[src/rtl/cdb_arbiter_if.sv]
// Bundle of the functional-unit result lanes and the published CDB outputs.
// The master drives lane requests/results; the slave (arbiter) returns grants and the CDB.
interface cdb_arbiter_if #(
    parameter int unsigned DATA_W = 32,
    parameter int unsigned TAG_W  = 6
);
    logic [3:0]          fu_req;
    logic [4*TAG_W-1:0]  fu_tag;
    logic [4*DATA_W-1:0] fu_data;
    logic                flush;
    logic [3:0]          fu_grant;
    logic                cdb_valid;
    logic [TAG_W-1:0]    cdb_tag;
    logic [DATA_W-1:0]   cdb_data;
    logic [1:0]          cdb_src;

    modport master (
        output fu_req, fu_tag, fu_data, flush,
        input  fu_grant, cdb_valid, cdb_tag, cdb_data, cdb_src
    );

    modport slave (
        input  fu_req, fu_tag, fu_data, flush,
        output fu_grant, cdb_valid, cdb_tag, cdb_data, cdb_src
    );
endinterface

[src/rtl/cdb_arbiter.sv]
// Round-robin arbiter sharing one Common Data Bus among four result lanes.
// Grant is combinational; the winning lane's tag/result is registered onto the CDB.
module cdb_arbiter #(
    parameter int unsigned DATA_W = 32,
    parameter int unsigned TAG_W  = 6
) (
    input logic        clk_i,
    input logic        reset_i,
    cdb_arbiter_if.slave bus_io
);
    logic [1:0]        rr_ptr_q, rr_ptr_d;
    logic              cdb_valid_q, cdb_valid_d;
    logic [TAG_W-1:0]  cdb_tag_q, cdb_tag_d;
    logic [DATA_W-1:0] cdb_data_q, cdb_data_d;
    logic [1:0]        cdb_src_q, cdb_src_d;

    logic              gnt_any;
    logic [1:0]        gnt_idx;
    logic [1:0]        cand;
    logic [3:0]        grant;

    // Search from rr_ptr upward with 2-bit wrap; first requester wins.
    always_comb begin
        gnt_any = 1'b0;
        gnt_idx = 2'd0;
        cand    = 2'd0;
        for (int k = 0; k < 4; k++) begin
            cand = rr_ptr_q + 2'(k);
            if (!gnt_any && bus_io.fu_req[cand]) begin
                gnt_any = 1'b1;
                gnt_idx = cand;
            end
        end
        if (reset_i || bus_io.flush) begin
            gnt_any = 1'b0;
        end
        grant = gnt_any ? (4'b0001 << gnt_idx) : 4'b0000;
    end

    always_comb begin
        rr_ptr_d    = rr_ptr_q;
        cdb_valid_d = gnt_any;
        cdb_tag_d   = cdb_tag_q;
        cdb_data_d  = cdb_data_q;
        cdb_src_d   = cdb_src_q;
        if (gnt_any) begin
            rr_ptr_d   = gnt_idx + 2'd1;
            cdb_tag_d  = bus_io.fu_tag[TAG_W * 32'(gnt_idx) +: TAG_W];
            cdb_data_d = bus_io.fu_data[DATA_W * 32'(gnt_idx) +: DATA_W];
            cdb_src_d  = gnt_idx;
        end
    end

    always_ff @(posedge clk_i) begin
        if (reset_i) begin
            rr_ptr_q    <= 2'd0;
            cdb_valid_q <= 1'b0;
            cdb_tag_q   <= '0;
            cdb_data_q  <= '0;
            cdb_src_q   <= 2'd0;
        end else begin
            rr_ptr_q    <= rr_ptr_d;
            cdb_valid_q <= cdb_valid_d;
            cdb_tag_q   <= cdb_tag_d;
            cdb_data_q  <= cdb_data_d;
            cdb_src_q   <= cdb_src_d;
        end
    end

    assign bus_io.fu_grant  = grant;
    assign bus_io.cdb_valid = cdb_valid_q;
    assign bus_io.cdb_tag   = cdb_tag_q;
    assign bus_io.cdb_data  = cdb_data_q;
    assign bus_io.cdb_src   = cdb_src_q;
endmodule

[src/flat_wrapper.sv]
// flat-port wrapper written by rule: the top's interface ports become plain ports
module cdb_arbiter_flat 
#(
    parameter int unsigned DATA_W = 32,
    parameter int unsigned TAG_W  = 6
)
  (clk_i, reset_i, bus_io_fu_req, bus_io_fu_tag, bus_io_fu_data, bus_io_flush, bus_io_fu_grant, bus_io_cdb_valid, bus_io_cdb_tag, bus_io_cdb_data, bus_io_cdb_src);
  cdb_arbiter_if #(.DATA_W(DATA_W), .TAG_W(TAG_W)) bus_io_i ();
  input logic clk_i;
  input logic reset_i;
  input wire logic [$bits(bus_io_i.fu_req)-1:0] bus_io_fu_req;
  input wire logic [$bits(bus_io_i.fu_tag)-1:0] bus_io_fu_tag;
  input wire logic [$bits(bus_io_i.fu_data)-1:0] bus_io_fu_data;
  input wire logic [$bits(bus_io_i.flush)-1:0] bus_io_flush;
  output wire logic [$bits(bus_io_i.fu_grant)-1:0] bus_io_fu_grant;
  output wire logic [$bits(bus_io_i.cdb_valid)-1:0] bus_io_cdb_valid;
  output wire logic [$bits(bus_io_i.cdb_tag)-1:0] bus_io_cdb_tag;
  output wire logic [$bits(bus_io_i.cdb_data)-1:0] bus_io_cdb_data;
  output wire logic [$bits(bus_io_i.cdb_src)-1:0] bus_io_cdb_src;
  assign bus_io_i.fu_req = bus_io_fu_req;
  assign bus_io_i.fu_tag = bus_io_fu_tag;
  assign bus_io_i.fu_data = bus_io_fu_data;
  assign bus_io_i.flush = bus_io_flush;
  assign bus_io_fu_grant = bus_io_i.fu_grant;
  assign bus_io_cdb_valid = bus_io_i.cdb_valid;
  assign bus_io_cdb_tag = bus_io_i.cdb_tag;
  assign bus_io_cdb_data = bus_io_i.cdb_data;
  assign bus_io_cdb_src = bus_io_i.cdb_src;
  cdb_arbiter #(.DATA_W(DATA_W), .TAG_W(TAG_W)) u_core (.clk_i(clk_i), .reset_i(reset_i), .bus_io(bus_io_i));
endmodule
[config.mk]
export PLATFORM = ihp-sg13g2
export DESIGN_NAME = cdb_arbiter_flat
export DESIGN_NICKNAME = d
export VERILOG_FILES = /design/src/rtl/cdb_arbiter_if.sv /design/src/rtl/cdb_arbiter.sv /design/src/flat_wrapper.sv
export SDC_FILE = /design/constraint.sdc
export NUM_CORES = 1
export LEC_CHECK = 0
export BUFFER_PORTS_ARGS = -buffer_cell sg13g2_buf_4
export CAP_MARGIN = 0
export CORE_ASPECT_RATIO = 0.8
export CORE_MARGIN = 20
export CORE_UTILIZATION = 25
export CTS_CLUSTER_DIAMETER = 80
export DETAILED_ROUTE_END_ITERATION = 10
export SYNTH_ARGS = -nofsm -noshare
export SYNTH_HDL_FRONTEND = slang
export SYNTH_SLANG_ARGS = --single-unit
[constraint.sdc]
create_clock -name clk_i -period 3.2 [get_ports clk_i]
set_input_delay 0.16 -clock clk_i [delete_from_list [all_inputs] [get_ports clk_i]]
set_output_delay 0.16 -clock clk_i [all_outputs]
set_load 0.05 [all_outputs]
[ihp-sg13g2_excerpts/config.mk]
# Excerpt of ihp-sg13g2/config.mk
# A value set with ?= is a default, which the design's own settings replace.
export DONT_USE_CELLS += \
sg13g2_lgcp_1 \
sg13g2_sighold \
sg13g2_slgcp_1 \
sg13g2_dfrbp_2
export MIN_ROUTING_LAYER    ?= Metal2
export MAX_ROUTING_LAYER    ?= Metal5
[ihp-sg13g2_excerpts/tech.lef]
# Excerpt of ihp-sg13g2/lef/sg13g2_tech.lef
LAYER Metal1
  TYPE ROUTING ;
  DIRECTION HORIZONTAL ;
  PITCH 0.42 ;
  WIDTH 0.16 ;
END Metal1
LAYER Metal2
  TYPE ROUTING ;
  DIRECTION VERTICAL ;
  PITCH 0.48 ;
  WIDTH 0.20 ;
END Metal2
LAYER Metal3
  TYPE ROUTING ;
  DIRECTION HORIZONTAL ;
  PITCH 0.42 ;
  WIDTH 0.20 ;
END Metal3
LAYER Metal4
  TYPE ROUTING ;
  DIRECTION VERTICAL ;
  PITCH 0.48 ;
  WIDTH 0.20 ;
END Metal4
LAYER Metal5
  TYPE ROUTING ;
  DIRECTION HORIZONTAL ;
  PITCH 0.42 ;
  WIDTH 0.20 ;
END Metal5
# Excerpt of ihp-sg13g2/lef/sg13g2_stdcell.lef
SITE CoreSite
  CLASS CORE ;
  SIZE 0.48 BY 3.78 ;
END CoreSite
[ihp-sg13g2_excerpts/setRC.tcl]
# Excerpt of ihp-sg13g2/setRC.tcl
# kohm/um and pF/um, for estimates until the routed wires are extracted.
set_layer_rc -layer Metal2 -resistance 2.53519E-03 -capacitance 1.69121E-04
set_layer_rc -layer Metal3 -resistance 1.54329E-03 -capacitance 1.82832E-04
set_layer_rc -layer Metal4 -resistance 6.31424E-04 -capacitance 1.66454E-04
set_layer_rc -layer Metal5 -resistance 6.84051E-04 -capacitance 8.57431E-05
set_wire_rc -signal -resistance 2.07259E-03 -capacitance 1.73072E-04
set_wire_rc -clock -resistance 2.48603E-03 -capacitance 1.44812E-04
[ihp-sg13g2_excerpts/cells.lib]
/* An excerpt, not the whole library; the values are those that the flow read. It holds, for a
   selection of cell families, the type with the most total area after synthesis of the first run.
   Some cells of the worst setup path after synthesis of the first run are included. Delay tables
   are given for some arcs of that path, cut to the rows and columns near its slews and loads. Where
   several tables fit an arc's edges, the slowest sets its delay; tables that set no delay on this
   path are left out. Everything else is left out. */
/* ihp-sg13g2/lib/sg13g2_stdcell_typ_1p20V_25C.lib */
library (sg13g2_stdcell_typ_1p20V_25C) {
  delay_model : table_lookup;
  capacitive_load_unit (1,pf);
  leakage_power_unit : "1pW";
  time_unit : "1ns";
  voltage_unit : "1V";
  input_threshold_pct_fall : 50;
  input_threshold_pct_rise : 50;
  nom_temperature : 25;
  nom_voltage : 1.2;
  output_threshold_pct_fall : 50;
  output_threshold_pct_rise : 50;
  slew_lower_threshold_pct_fall : 20;
  slew_lower_threshold_pct_rise : 20;
  slew_upper_threshold_pct_fall : 80;
  slew_upper_threshold_pct_rise : 80;
  operating_conditions (sg13g2_stdcell_typ_1p20V_25C) {
    process : 1;
    temperature : 25;
    voltage : 1.2;
  }
  lu_table_template (TIMING_DELAY_7x7ds1) {
    variable_1 : input_net_transition;
    variable_2 : total_output_net_capacitance;
  }
  cell (sg13g2_a221oi_1) {
    area : 14.5152;
    cell_leakage_power : 157.856;
    pin (Y) {
      direction : "output";
      function : "!((A1*A2)+(B1*B2)+C1)";
      max_capacitance : 0.3;
    }
    pin (A1) {
      direction : "input";
      capacitance : 0.00296655;
      rise_capacitance : 0.00294125;
      fall_capacitance : 0.00299185;
    }
    pin (A2) {
      direction : "input";
      capacitance : 0.00300247;
      rise_capacitance : 0.00305076;
      fall_capacitance : 0.00295419;
    }
    pin (B1) {
      direction : "input";
      capacitance : 0.00292453;
      rise_capacitance : 0.00291621;
      fall_capacitance : 0.00293285;
    }
    pin (B2) {
      direction : "input";
      capacitance : 0.00302059;
      rise_capacitance : 0.00308525;
      fall_capacitance : 0.00295594;
    }
    pin (C1) {
      direction : "input";
      capacitance : 0.0028559;
      rise_capacitance : 0.00293337;
      fall_capacitance : 0.00277843;
    }
  }
  cell (sg13g2_and4_1) {
    area : 14.5152;
    cell_leakage_power : 151.909;
    pin (X) {
      direction : "output";
      function : "(A*B*C*D)";
      max_capacitance : 0.3;
    }
    pin (A) {
      direction : "input";
      capacitance : 0.00236977;
      rise_capacitance : 0.0023564;
      fall_capacitance : 0.00238314;
    }
    pin (B) {
      direction : "input";
      capacitance : 0.00249579;
      rise_capacitance : 0.00253026;
      fall_capacitance : 0.00246131;
    }
    pin (C) {
      direction : "input";
      capacitance : 0.00249119;
      rise_capacitance : 0.00253497;
      fall_capacitance : 0.00244741;
    }
    pin (D) {
      direction : "input";
      capacitance : 0.00249915;
      rise_capacitance : 0.00255237;
      fall_capacitance : 0.00244592;
    }
  }
  cell (sg13g2_buf_16) {
    area : 45.36;
    pin (X) {
      direction : "output";
      function : "A";
      max_capacitance : 4.8;
      timing () {
        related_pin : "A";
        timing_sense : positive_unate;
        timing_type : combinational;
        cell_fall (TIMING_DELAY_7x7ds1) {
          index_1 ("0.0186, 0.0966");
          index_2 ("0.001, 0.3744");
          values ( \
            "0.0631229, 0.12956", \
            "0.100157, 0.167888" \
          );
        }
      }
    }
    pin (A) {
      direction : "input";
      capacitance : 0.0170499;
      rise_capacitance : 0.0173358;
      fall_capacitance : 0.016764;
    }
  }
  cell (sg13g2_buf_8) {
    area : 23.5872;
    cell_leakage_power : 692.69;
    pin (X) {
      direction : "output";
      function : "A";
      max_capacitance : 2.4;
    }
    pin (A) {
      direction : "input";
      capacitance : 0.00856578;
      rise_capacitance : 0.00870885;
      fall_capacitance : 0.00842272;
    }
  }
  cell (sg13g2_dfrbpq_1) {
    area : 48.9888;
    cell_leakage_power : 510.516;
    pin (Q) {
      direction : "output";
      function : "IQ";
      max_capacitance : 0.3;
      timing () {
        related_pin : "CLK";
        timing_sense : non_unate;
        timing_type : rising_edge;
        cell_rise (TIMING_DELAY_7x7ds1) {
          index_1 ("0.0186, 0.0966, 0.174");
          index_2 ("0.001, 0.0234");
          values ( \
            "0.156312, 0.221556", \
            "0.193883, 0.259702", \
            "0.219552, 0.28525" \
          );
        }
      }
    }
    pin (CLK) {
      direction : "input";
      capacitance : 0.00276968;
      rise_capacitance : 0.00296935;
      fall_capacitance : 0.00253673;
    }
    pin (D) {
      direction : "input";
      capacitance : 0.00141962;
      rise_capacitance : 0.00140953;
      fall_capacitance : 0.00142972;
    }
    pin (RESET_B) {
      direction : "input";
      capacitance : 0.00508666;
      rise_capacitance : 0.00509659;
      fall_capacitance : 0.00507838;
    }
    ff (IQ,IQN) {
      clear : "RESET_B'";
      clocked_on : "CLK";
      next_state : "D";
    }
  }
  cell (sg13g2_mux2_1) {
    area : 18.144;
    pin (X) {
      direction : "output";
      function : "(!S*A0)+(S*A1)";
      max_capacitance : 0.3;
      timing () {
        related_pin : "S";
        timing_sense : negative_unate;
        timing_type : combinational;
        when : "(A0 * !A1)";
        cell_fall (TIMING_DELAY_7x7ds1) {
          index_1 ("0.0186, 0.0966, 0.174");
          index_2 ("0.001, 0.0234, 0.039");
          values ( \
            "0.138607, 0.204684, 0.240811", \
            "0.171992, 0.237997, 0.274246", \
            "0.193266, 0.259153, 0.295551" \
          );
        }
      }
    }
    pin (A0) {
      direction : "input";
      capacitance : 0.00278055;
      rise_capacitance : 0.00282301;
      fall_capacitance : 0.00273808;
    }
    pin (A1) {
      direction : "input";
      capacitance : 0.00288461;
      rise_capacitance : 0.0029269;
      fall_capacitance : 0.00284232;
    }
    pin (S) {
      direction : "input";
      capacitance : 0.00505031;
      rise_capacitance : 0.00509659;
      fall_capacitance : 0.00500403;
    }
  }
  cell (sg13g2_nand3_1) {
    area : 9.072;
    pin (Y) {
      direction : "output";
      function : "!(A*B*C)";
      max_capacitance : 0.3;
      timing () {
        related_pin : "A";
        timing_sense : negative_unate;
        timing_type : combinational;
        cell_fall (TIMING_DELAY_7x7ds1) {
          index_1 ("0.0186, 0.0966, 0.174");
          index_2 ("0.001, 0.0234");
          values ( \
            "0.0439296, 0.180243", \
            "0.0694206, 0.217081", \
            "0.0856332, 0.252329" \
          );
        }
      }
    }
    pin (A) {
      direction : "input";
      capacitance : 0.00287977;
      rise_capacitance : 0.00291574;
      fall_capacitance : 0.0028438;
    }
    pin (B) {
      direction : "input";
      capacitance : 0.00300949;
      rise_capacitance : 0.00311491;
      fall_capacitance : 0.00290407;
    }
    pin (C) {
      direction : "input";
      capacitance : 0.00297917;
      rise_capacitance : 0.00310025;
      fall_capacitance : 0.00285809;
    }
  }
  cell (sg13g2_nor3_1) {
    area : 9.072;
    pin (Y) {
      direction : "output";
      function : "!(A+B+C)";
      max_capacitance : 0.3;
      timing () {
        related_pin : "C";
        timing_sense : negative_unate;
        timing_type : combinational;
        cell_rise (TIMING_DELAY_7x7ds1) {
          index_1 ("0.0186, 0.0966");
          index_2 ("0.039, 0.0648");
          values ( \
            "0.392517, 0.618077", \
            "0.42247, 0.648649" \
          );
        }
      }
    }
    pin (A) {
      direction : "input";
      capacitance : 0.00301098;
      rise_capacitance : 0.00297013;
      fall_capacitance : 0.00305182;
    }
    pin (B) {
      direction : "input";
      capacitance : 0.00302226;
      rise_capacitance : 0.00301265;
      fall_capacitance : 0.00303188;
    }
    pin (C) {
      direction : "input";
      capacitance : 0.00289876;
      rise_capacitance : 0.00297618;
      fall_capacitance : 0.00282134;
    }
  }
  cell (sg13g2_o21ai_1) {
    area : 9.072;
    cell_leakage_power : 126.64;
    pin (Y) {
      direction : "output";
      function : "!((A1+A2)*B1)";
      max_capacitance : 0.3;
    }
    pin (A1) {
      direction : "input";
      capacitance : 0.00337155;
      rise_capacitance : 0.00346418;
      fall_capacitance : 0.00327892;
    }
    pin (A2) {
      direction : "input";
      capacitance : 0.0033406;
      rise_capacitance : 0.00352754;
      fall_capacitance : 0.00315366;
    }
    pin (B1) {
      direction : "input";
      capacitance : 0.00320963;
      rise_capacitance : 0.00329962;
      fall_capacitance : 0.00311964;
    }
  }
}
[The excerpt's cells in the synthesized netlist of the first run]
Cells by type
  dfrbpq_1: number 43, total area 2106.5 um2
  a221oi_1: number 77, total area 1117.7 um2
  and4_1: number 38, total area 551.6 um2
  buf_8: number 16, total area 377.4 um2
  o21ai_1: number 41, total area 372.0 um2
  buf_16: number 5, total area 226.8 um2
  nor3_1: number 4, total area 36.3 um2
  nand3_1: number 3, total area 27.2 um2
  mux2_1: number 1, total area 18.1 um2
  other types (18): number 225, total area 2030.7 um2
  all cells: number 453, total area 6864.2 um2

[Slew, load and delay along the worst setup path after synthesis of the first run]
OpenSTA, ideal clock, no wires.
Launch
  path kind: reg-to-output
  launch clock arrival: 0.0000 ns
Arc by arc
  dfrbpq_1: timing arc CLK -> Q, transitions rise -> rise, input transition 0.0000 ns, load 0.0087 pF, cell delay 0.1698 ns, output arrival 0.1698 ns
  buf_8: timing arc A -> X, transitions rise -> rise, input transition 0.0467 ns, load 0.0220 pF, cell delay 0.0778 ns, output arrival 0.2475 ns
  mux2_1: timing arc S -> X, transitions rise -> fall, input transition 0.0258 ns, load 0.0055 pF, cell delay 0.1550 ns, output arrival 0.4025 ns
  nand2b_2: timing arc B -> Y, transitions fall -> rise, input transition 0.0419 ns, load 0.0087 pF, cell delay 0.0381 ns, output arrival 0.4406 ns
  buf_8: timing arc A -> X, transitions rise -> rise, input transition 0.0371 ns, load 0.0195 pF, cell delay 0.0721 ns, output arrival 0.5128 ns
  nand3_1: timing arc A -> Y, transitions rise -> fall, input transition 0.0241 ns, load 0.0084 pF, cell delay 0.0912 ns, output arrival 0.6039 ns
  buf_8: timing arc A -> X, transitions fall -> fall, input transition 0.0944 ns, load 0.0923 pF, cell delay 0.1318 ns, output arrival 0.7358 ns
  buf_16: timing arc A -> X, transitions fall -> fall, input transition 0.0513 ns, load 0.0432 pF, cell delay 0.0862 ns, output arrival 0.8220 ns
  buf_16: timing arc A -> X, transitions fall -> fall, input transition 0.0251 ns, load 0.0301 pF, cell delay 0.0714 ns, output arrival 0.8934 ns
  nor3_1: timing arc C -> Y, transitions fall -> rise, input transition 0.0218 ns, load 0.0500 pF, cell delay 0.4899 ns, output arrival 1.3833 ns
End of the path
  arrival: 1.3833 ns
  data required time: 3.0400 ns
  path slack: 1.6567 ns

==> results_dict.tcl, run 1 <==
set metrics [dict create \
    status "finished, final reports clean" \
    taps 0 \
    crit_path_max_fanout 8 \
    synth.area.top_cells "dfrbpq_1 (31%), a221oi_1 (16%), and4_1 (8.0%), a22oi_1 (6.2%), and2_1 (5.6%)" \
    finalClockSkew_ns 0.00312 \
    global_route.overflow_total 0 \
    diodes 0 \
    io_buffer_count 203 \
    worst_pin_slew_ns 0.456 \
    stdcell_count 726 \
    wl_per_cell_um 31.8 \
    setup_tns_ns 0 \
    root_buffer "buf_8" \
    yosys.area.top_type_share_pct 30.7 \
    synth_flop_cell "dfrbpq_1" \
    syn-cell-area_um2 6870 \
    clock_sinks 43 \
    fin_nets 882 \
    synthCells 453 \
    hold_viol 0 \
    finalCritPeriodShare_pct 58.4 \
    clock_latency_ns 0.18 \
    rsz0062_at_grt "no" \
    synth_seq_cells 43 \
    num_vias 4387 \
    syn_area_per_cell_um2 15.2 \
    dp_hpwl_um 19600 \
    cts_buffers 9 \
    grt_max_degree 9 \
    die_h_um 188 \
    hold_buffers 0 \
    powerDensity_nw_per_um2 172 \
    fillCellCount 1729 \
    slew_headroom_pct 81.8 \
    grt_first_pass_wirelength_um 34200 \
    maxCapViolations 0 \
    yosys_warnings 1 \
    slew_viol_final 0 \
    setup_viol 0 \
    synth_area_leader_cell "dfrbpq_1" \
    via_per_inst 6.04 \
    fin_crit_ns 1.87 \
    critical_path_class "register to output pin" \
    die_area_um2 42400 \
    die_w_um 225 \
    gp_congestion 0.597 \
    cts.path.max_buffers 2 \
    placed_cells 712 \
    synthTopCellsByCount "a221oi_1 (77), dfrbpq_1 (43), and2_1 (42)" \
    dr.first_iter.drc_count 210 \
    drv_fanout 0 \
    io_pins 204 \
    hp-class "input port to register" \
    grt_pass1_vias 4750 \
    p_leak_nw 1110 \
    end_kind "output pin" \
    h-tree-depth 3 \
    ant_nets 0 \
    synthDistinctLibCells 27 \
    design.core.area_um2 26500 \
    drive_gt1_share_pct 29.9 \
    antenna_found_initial 0 \
    cp-start-kind "register" \
    cp.arrival_ns 1.71 \
    fp-row-count 38 \
    yosysMostFrequentCell "a221oi_1" \
    wirelength_um 23100 \
    required_ns 3.04 \
    drc_errors 0 \
    syn2layout_area_growth_pct 44.9 \
    seq_area_frac_synth_pct 30.7 \
    cts_resized 0 \
    worst_ir_drop_vdd_mv 2.07 \
    cts_setup_buffers 0 \
    cts_tree "done" \
    timing.fmax_mhz 535 \
    initial_core_util_pct 25.9 \
    grt_use_total_pct 7.09 \
    drt_pass1_iterations 4 \
    clk_transition_reported_paths_ns 0.03 \
]
==> cells by family after synthesis <==
logic type,synth area share [%]
xor gates and xnor gates,0.211
buffers and inverters,14.7
and+or+nand+nor,20.6
AOI/OAI and AO/OA,33.5
other,0.106
DFF,30.7
muxes,0.264
==> worst max-delay path: stages, from the launching register on <==
cell and delay [ns]:
dfrbpq_1 0.24, nand2b_1 0.10, a21o_1 0.14, buf_1 0.17, nand3_1 0.30, buf_1 0.25, nor3_1 0.15, buf_4 0.17
==> per-stage QoR <==
stage          utilization (%)  hold slack, ns  worst slack [ns]  power [mW]  instance area, µm²
2_1_floorplan                -           0.213              1.66        1.17                7170
3_3_place_gp              36.6           0.287              1.31        1.35                9710
3_5_place_dp              36.6           0.295              1.30        1.35                9710
4_1_cts                   37.5           0.114              1.23        1.73                9950
5_1_grt                   37.5           0.104              1.05        1.80                9950
6_report                  37.5           0.125              1.33        1.71                9950
==> placed cells by master, fill, tap and decap left out <==
cell type,synthesis,routed
nand2b_2,1,1
nand2b_1,1,1
a221oi_1,77,77
and4_1,38,38
o21ai_1,41,41
nor4_2,1,1
a21o_1,1,1
buf_8,16,9
mux2_1,1,1
a21oi_1,41,41
buf_4,4,203
nor2b_1,3,3
nor2_2,2,2
xnor2_1,1,1
and2_1,42,42
nand2_2,1,1
inv_1,5,10
nand3_1,3,3
nand2_1,41,41
a22oi_1,39,39
buf_1,24,79
tiehi,1,43
and3_1,1,1
dfrbpq_1,43,43
nor3_1,4,4
==> final timing paths <==
| check | from | to | slack (ns) | cells after the start |
|---|---|---|---|---|
| setup / recovery | u_core.rr_ptr_q[1] | bus_io_fu_grant[3] | 1.33 | 7 |
| hold / removal | reset_i | u_core.bus_io.cdb_src[1] | 0.13 | 2 |
| setup reg to reg | u_core.rr_ptr_q[1] | u_core.bus_io.cdb_data[30] | 1.36 | 8 |
| hold reg to reg | u_core.bus_io.cdb_src[1] | u_core.bus_io.cdb_src[1] | 0.30 | 2 |
==> power breakdown <==
group          switching (mW)  internal, mW  total [mW]
Combinational           0.283         0.239       0.523
Clock                   0.158         0.212       0.371
Sequential             0.0314         0.789       0.820
Total                   0.473          1.24        1.71
==> metal layers <==
layer | GRT usage [%] | up-vias | routed length, µm
Metal5 | 0 | - | 0
Metal1 | - | 2323 | -
Metal2 | 15.1 | 2002 | 10600
Metal4 | 0 | 0 | 339
Metal3 | 13.3 | 62 | 12100
==> sequential cells by signal (all words and copies together), names as in the netlist <==
| signal | flops |
|---|---|
| u_core.bus_io.cdb_data | 32 |
| u_core.rr_ptr_q | 2 |
| u_core.bus_io.cdb_valid | 1 |
| u_core.bus_io.cdb_tag | 6 |
| u_core.bus_io.cdb_src | 2 |
==> area by class of cell <==
type	instances	area (µm²)	area share (%)
Tie cell	43	312	3.14
Multi-Input combinational cell	339	3740	37.6
Clock inverter	5	27.2	0.274
Inverter	5	27.2	0.274
Sequential cell	43	2110	21.2
Timing Repair Buffer	282	3520	35.4
Clock buffer	9	212	2.13
Note: power is estimated with default switching activity, not from simulation.
==> run 2, diff against run 1 <==
--- a/config.mk
+++ b/config.mk
@@ -5,6 +5,7 @@
 export SDC_FILE = /design/constraint.sdc
 export NUM_CORES = 1
 export LEC_CHECK = 0
+export ABC_AREA = 1
 export BUFFER_PORTS_ARGS = -buffer_cell sg13g2_buf_4
 export CAP_MARGIN = 0
 export CORE_ASPECT_RATIO = 0.8
==> constraint.sdc (replaced) <==
create_clock -name clk_i -period 1.5 [get_ports clk_i]
set_input_delay 0.075 -clock clk_i [delete_from_list [all_inputs] [get_ports clk_i]]
set_output_delay 0.075 -clock clk_i [all_outputs]
set_load 0.05 [all_outputs]
==> results_dict.tcl, run 2 <==
set metrics [dict create \
    clock_sinks 43 \
    slew_viol_final 0 \
    hp-class "input port to register" \
    die_h_um 187 \
    drive_gt1_share_pct 51.5 \
    cp-start-kind "register" \
    synth.area.top_cells "dfrbpq_1 (31%), nand3_1 (16%), nand2_1 (12%), nand2_2 (5.2%), nor2_1 (4.6%)" \
    fin_nets 1011 \
    fin_crit_ns 1.65 \
    clockPowerShare_pct 13.2 \
    synthDistinctLibCells 24 \
    global_route.overflow_total 0 \
    finalCritPeriodShare_pct 110 \
    die_w_um 224 \
    cts.path.max_buffers 2 \
    grt_use_total_pct 7.15 \
    taps 0 \
    p_int_mw 3.88 \
    violations "setup timing" \
    h-tree-depth 3 \
    grt_max_degree 9 \
    initial_core_util_pct 25.6 \
    required_ns 1.42 \
    fillCellCount 1651 \
    syn2layout_area_growth_pct 73.2 \
    crit_top_cell "nand2_2" \
    final_cell_mix "buf_4 (205), nand3_1 (121), nand2_2 (82), nand2_1 (66), buf_1 (52)" \
    combPwrFrac_pct 57.2 \
    syn-cell-area_um2 6740 \
    worst_pin_slew_ns 0.218 \
    dpl-instance-area_um2 10400 \
    seq_power_share_pct 29.6 \
    cp_top_family "simple AND/OR/NAND/NOR gates" \
    cp.arrival_ns 1.57 \
    worst_ir_drop_vdd_mv 17.7 \
    hold_depth 3 \
    synth_flop_cell "dfrbpq_1" \
    hold_viol 0 \
    fin_util_pct 44.3 \
    wl_metal3_um 10800 \
    yosysMostFrequentCell "nand3_1" \
    grt_first_pass_wirelength_um 32900 \
    synth_area_leader_cell "dfrbpq_1" \
    wirelength_um 22600 \
    critical_path_class "register to output pin" \
    root_buffer "buf_8" \
    yosys_warnings 1 \
    finalClockSkew_ns 0.00178 \
    num_vias 4331 \
    gp_congestion 0.611 \
    wl_per_cell_um 26.5 \
    dp_hpwl_um 18600 \
    design.core.area_um2 26300 \
    antenna_found_initial 0 \
    syn_area_per_cell_um2 12.7 \
    drc_errors 0 \
    end_kind "output pin" \
    fin_area_um2 11700 \
    grt_pass1_vias 4704 \
    slew_headroom_pct 91.3 \
    timing.fmax_mhz 607 \
    path_cells "buf_8 > buf_1 > nand2_1 > nand2_2 > nand2_2 > nor2_1 > nand2_2 > nand3_1 > nand2_2 > buf_8 > buf_16 > buf_16 > nor3_2 > buf_8" \
    r2r_cells 13 \
    critPathBufInv 6 \
    wl_metal4_um 313 \
    maxCapViolations 0 \
    wl_metal2_um 11600 \
    drt_pass1_iterations 4 \
    status "complete, but fails checks" \
    diodes 0 \
    io_buffer_count 203 \
    cts_tree "done" \
    clock_latency_ns 0.18 \
    hold_buffers 0 \
    fin_ws_ns -0.147 \
    ant_nets 0 \
    crit_path_max_incr_delay_ns 0.20 \
    synthTopCellsByCount "nand3_1 (121), nand2_1 (116), dfrbpq_1 (43), nor2_1 (43), nand2_2 (32)" \
    cts_buffers 9 \
    crit_path_max_fanout 8 \
    synth_seq_cells 43 \
    drv_fanout 0 \
    fp-row-count 38 \
    p_leak_nw 1020 \
    clk_transition_reported_paths_ns 0.03 \
    swShare_pct 33.9 \
    switching_power_mw 2.00 \
    io_pins 204 \
    synthCells 532 \
    setup_viol 43 \
    dr.first_iter.drc_count 123 \
    largest_reg_flops 32 \
    yosys.area.top_type_share_pct 31.3 \
    seq_area_frac_synth_pct 31.3 \
    rsz0062_at_grt "yes" \
    powerDensity_nw_per_um2 504 \
    critical_path_depth 14 \
    via_per_inst 5.07 \
    die_area_um2 41800 \
    final_common_cell "buf_4" \
    crit_path_top_delay_cell "dfrbpq_2" \
]
run 2: cell count changes in the layout (fill, tap and decap cells not counted), moves of 38 or more:
| cell | change |
|---|---|
| nand3_1 | +118 |
| and4_1 | -38 |
| and2_1 | -42 |
| a221oi_1 | -77 |
| a22oi_1 | -39 |
| nand2_2 | +81 |
run 2: final cells by class:
| type | count | area (µm²) | area share, % |
|---|---|---|---|
| flip-flops and latches | 43 | 2110 | 18.1 |
| inverters | 26 | 149 | 1.27 |
| repair buffers | 314 | 4750 | 40.7 |
| multi-input cells | 415 | 4120 | 35.3 |
| tie cells | 43 | 312 | 2.67 |
| clock inverters | 5 | 27.2 | 0.233 |
| clock buffers | 9 | 212 | 1.82 |
run 2: cell families (layout without fill, tap and decap cells):
family	Yosys count	count (layout)	share of synthesized area (%)
AOI/OAI and AO/OA	68	68	10.7
xor gates and xnor gates	2	2	0.431
buffers and inverters	73	354	12.3
DFF	43	43	31.3
other	1	43	0.108
and+or+nand+nor	345	345	45.2
run 2: per-stage QoR:
stage,hold WS (ns),TNS (ns),setup WS [ns],power (mW),instances
after floorplan,0.269,-0.0542,-0.0542,3.48,574
after global placement,0.302,-0.797,-0.0496,4.29,817
after detailed placement,0.308,-6.09,-0.284,4.31,818
after CTS,0.112,-1.72,-0.0991,5.70,849
after global routing,0.108,-9.01,-0.261,6.23,855
final,0.121,-3.15,-0.147,5.88,855
run 2: tightest hold or removal path: stages:
cell and delay (ns):
buf_4 0.08, a21oi_1 0.03, nor2b_2 0.07
run 2: per-layer routing:
layer	vias up	part of all wire [%]	GRT usage (%)
Metal1	2382	-	-
Metal2	1908	51	16.4
Metal3	41	48	12.6
Metal4	0	1.4	0
Metal5	-	0	0
run 2: what timing repair did:
item                                    CTS  global route
gates cloned                              0             0
resized for setup                       117            31
setup buffers                            18            10
pin swaps                                28            33
endpoints found under the setup margin   43            43
run 2: worst paths after layout:
kind                             from                          to  slack, ns
max                u_core.rr_ptr_q[0]          bus_io_fu_grant[1]      -0.15
min                           reset_i    u_core.bus_io.cdb_tag[3]       0.12
min reg2reg  u_core.bus_io.cdb_src[1]    u_core.bus_io.cdb_src[1]       0.32
max reg2reg        u_core.rr_ptr_q[0]  u_core.bus_io.cdb_data[14]      -0.09
run 2: power groups by stage:
| stage | clock network, mW | logic, mW | registers, mW |
|---|---|---|---|
| floorplan | 0 | 1.57 | 1.91 |
| global placement | 0 | 2.53 | 1.75 |
| detailed placement | 0 | 2.55 | 1.75 |
| CTS | 0.810 | 3.15 | 1.74 |
| global route | 0.853 | 3.63 | 1.75 |
| finish | 0.778 | 3.36 | 1.74 |
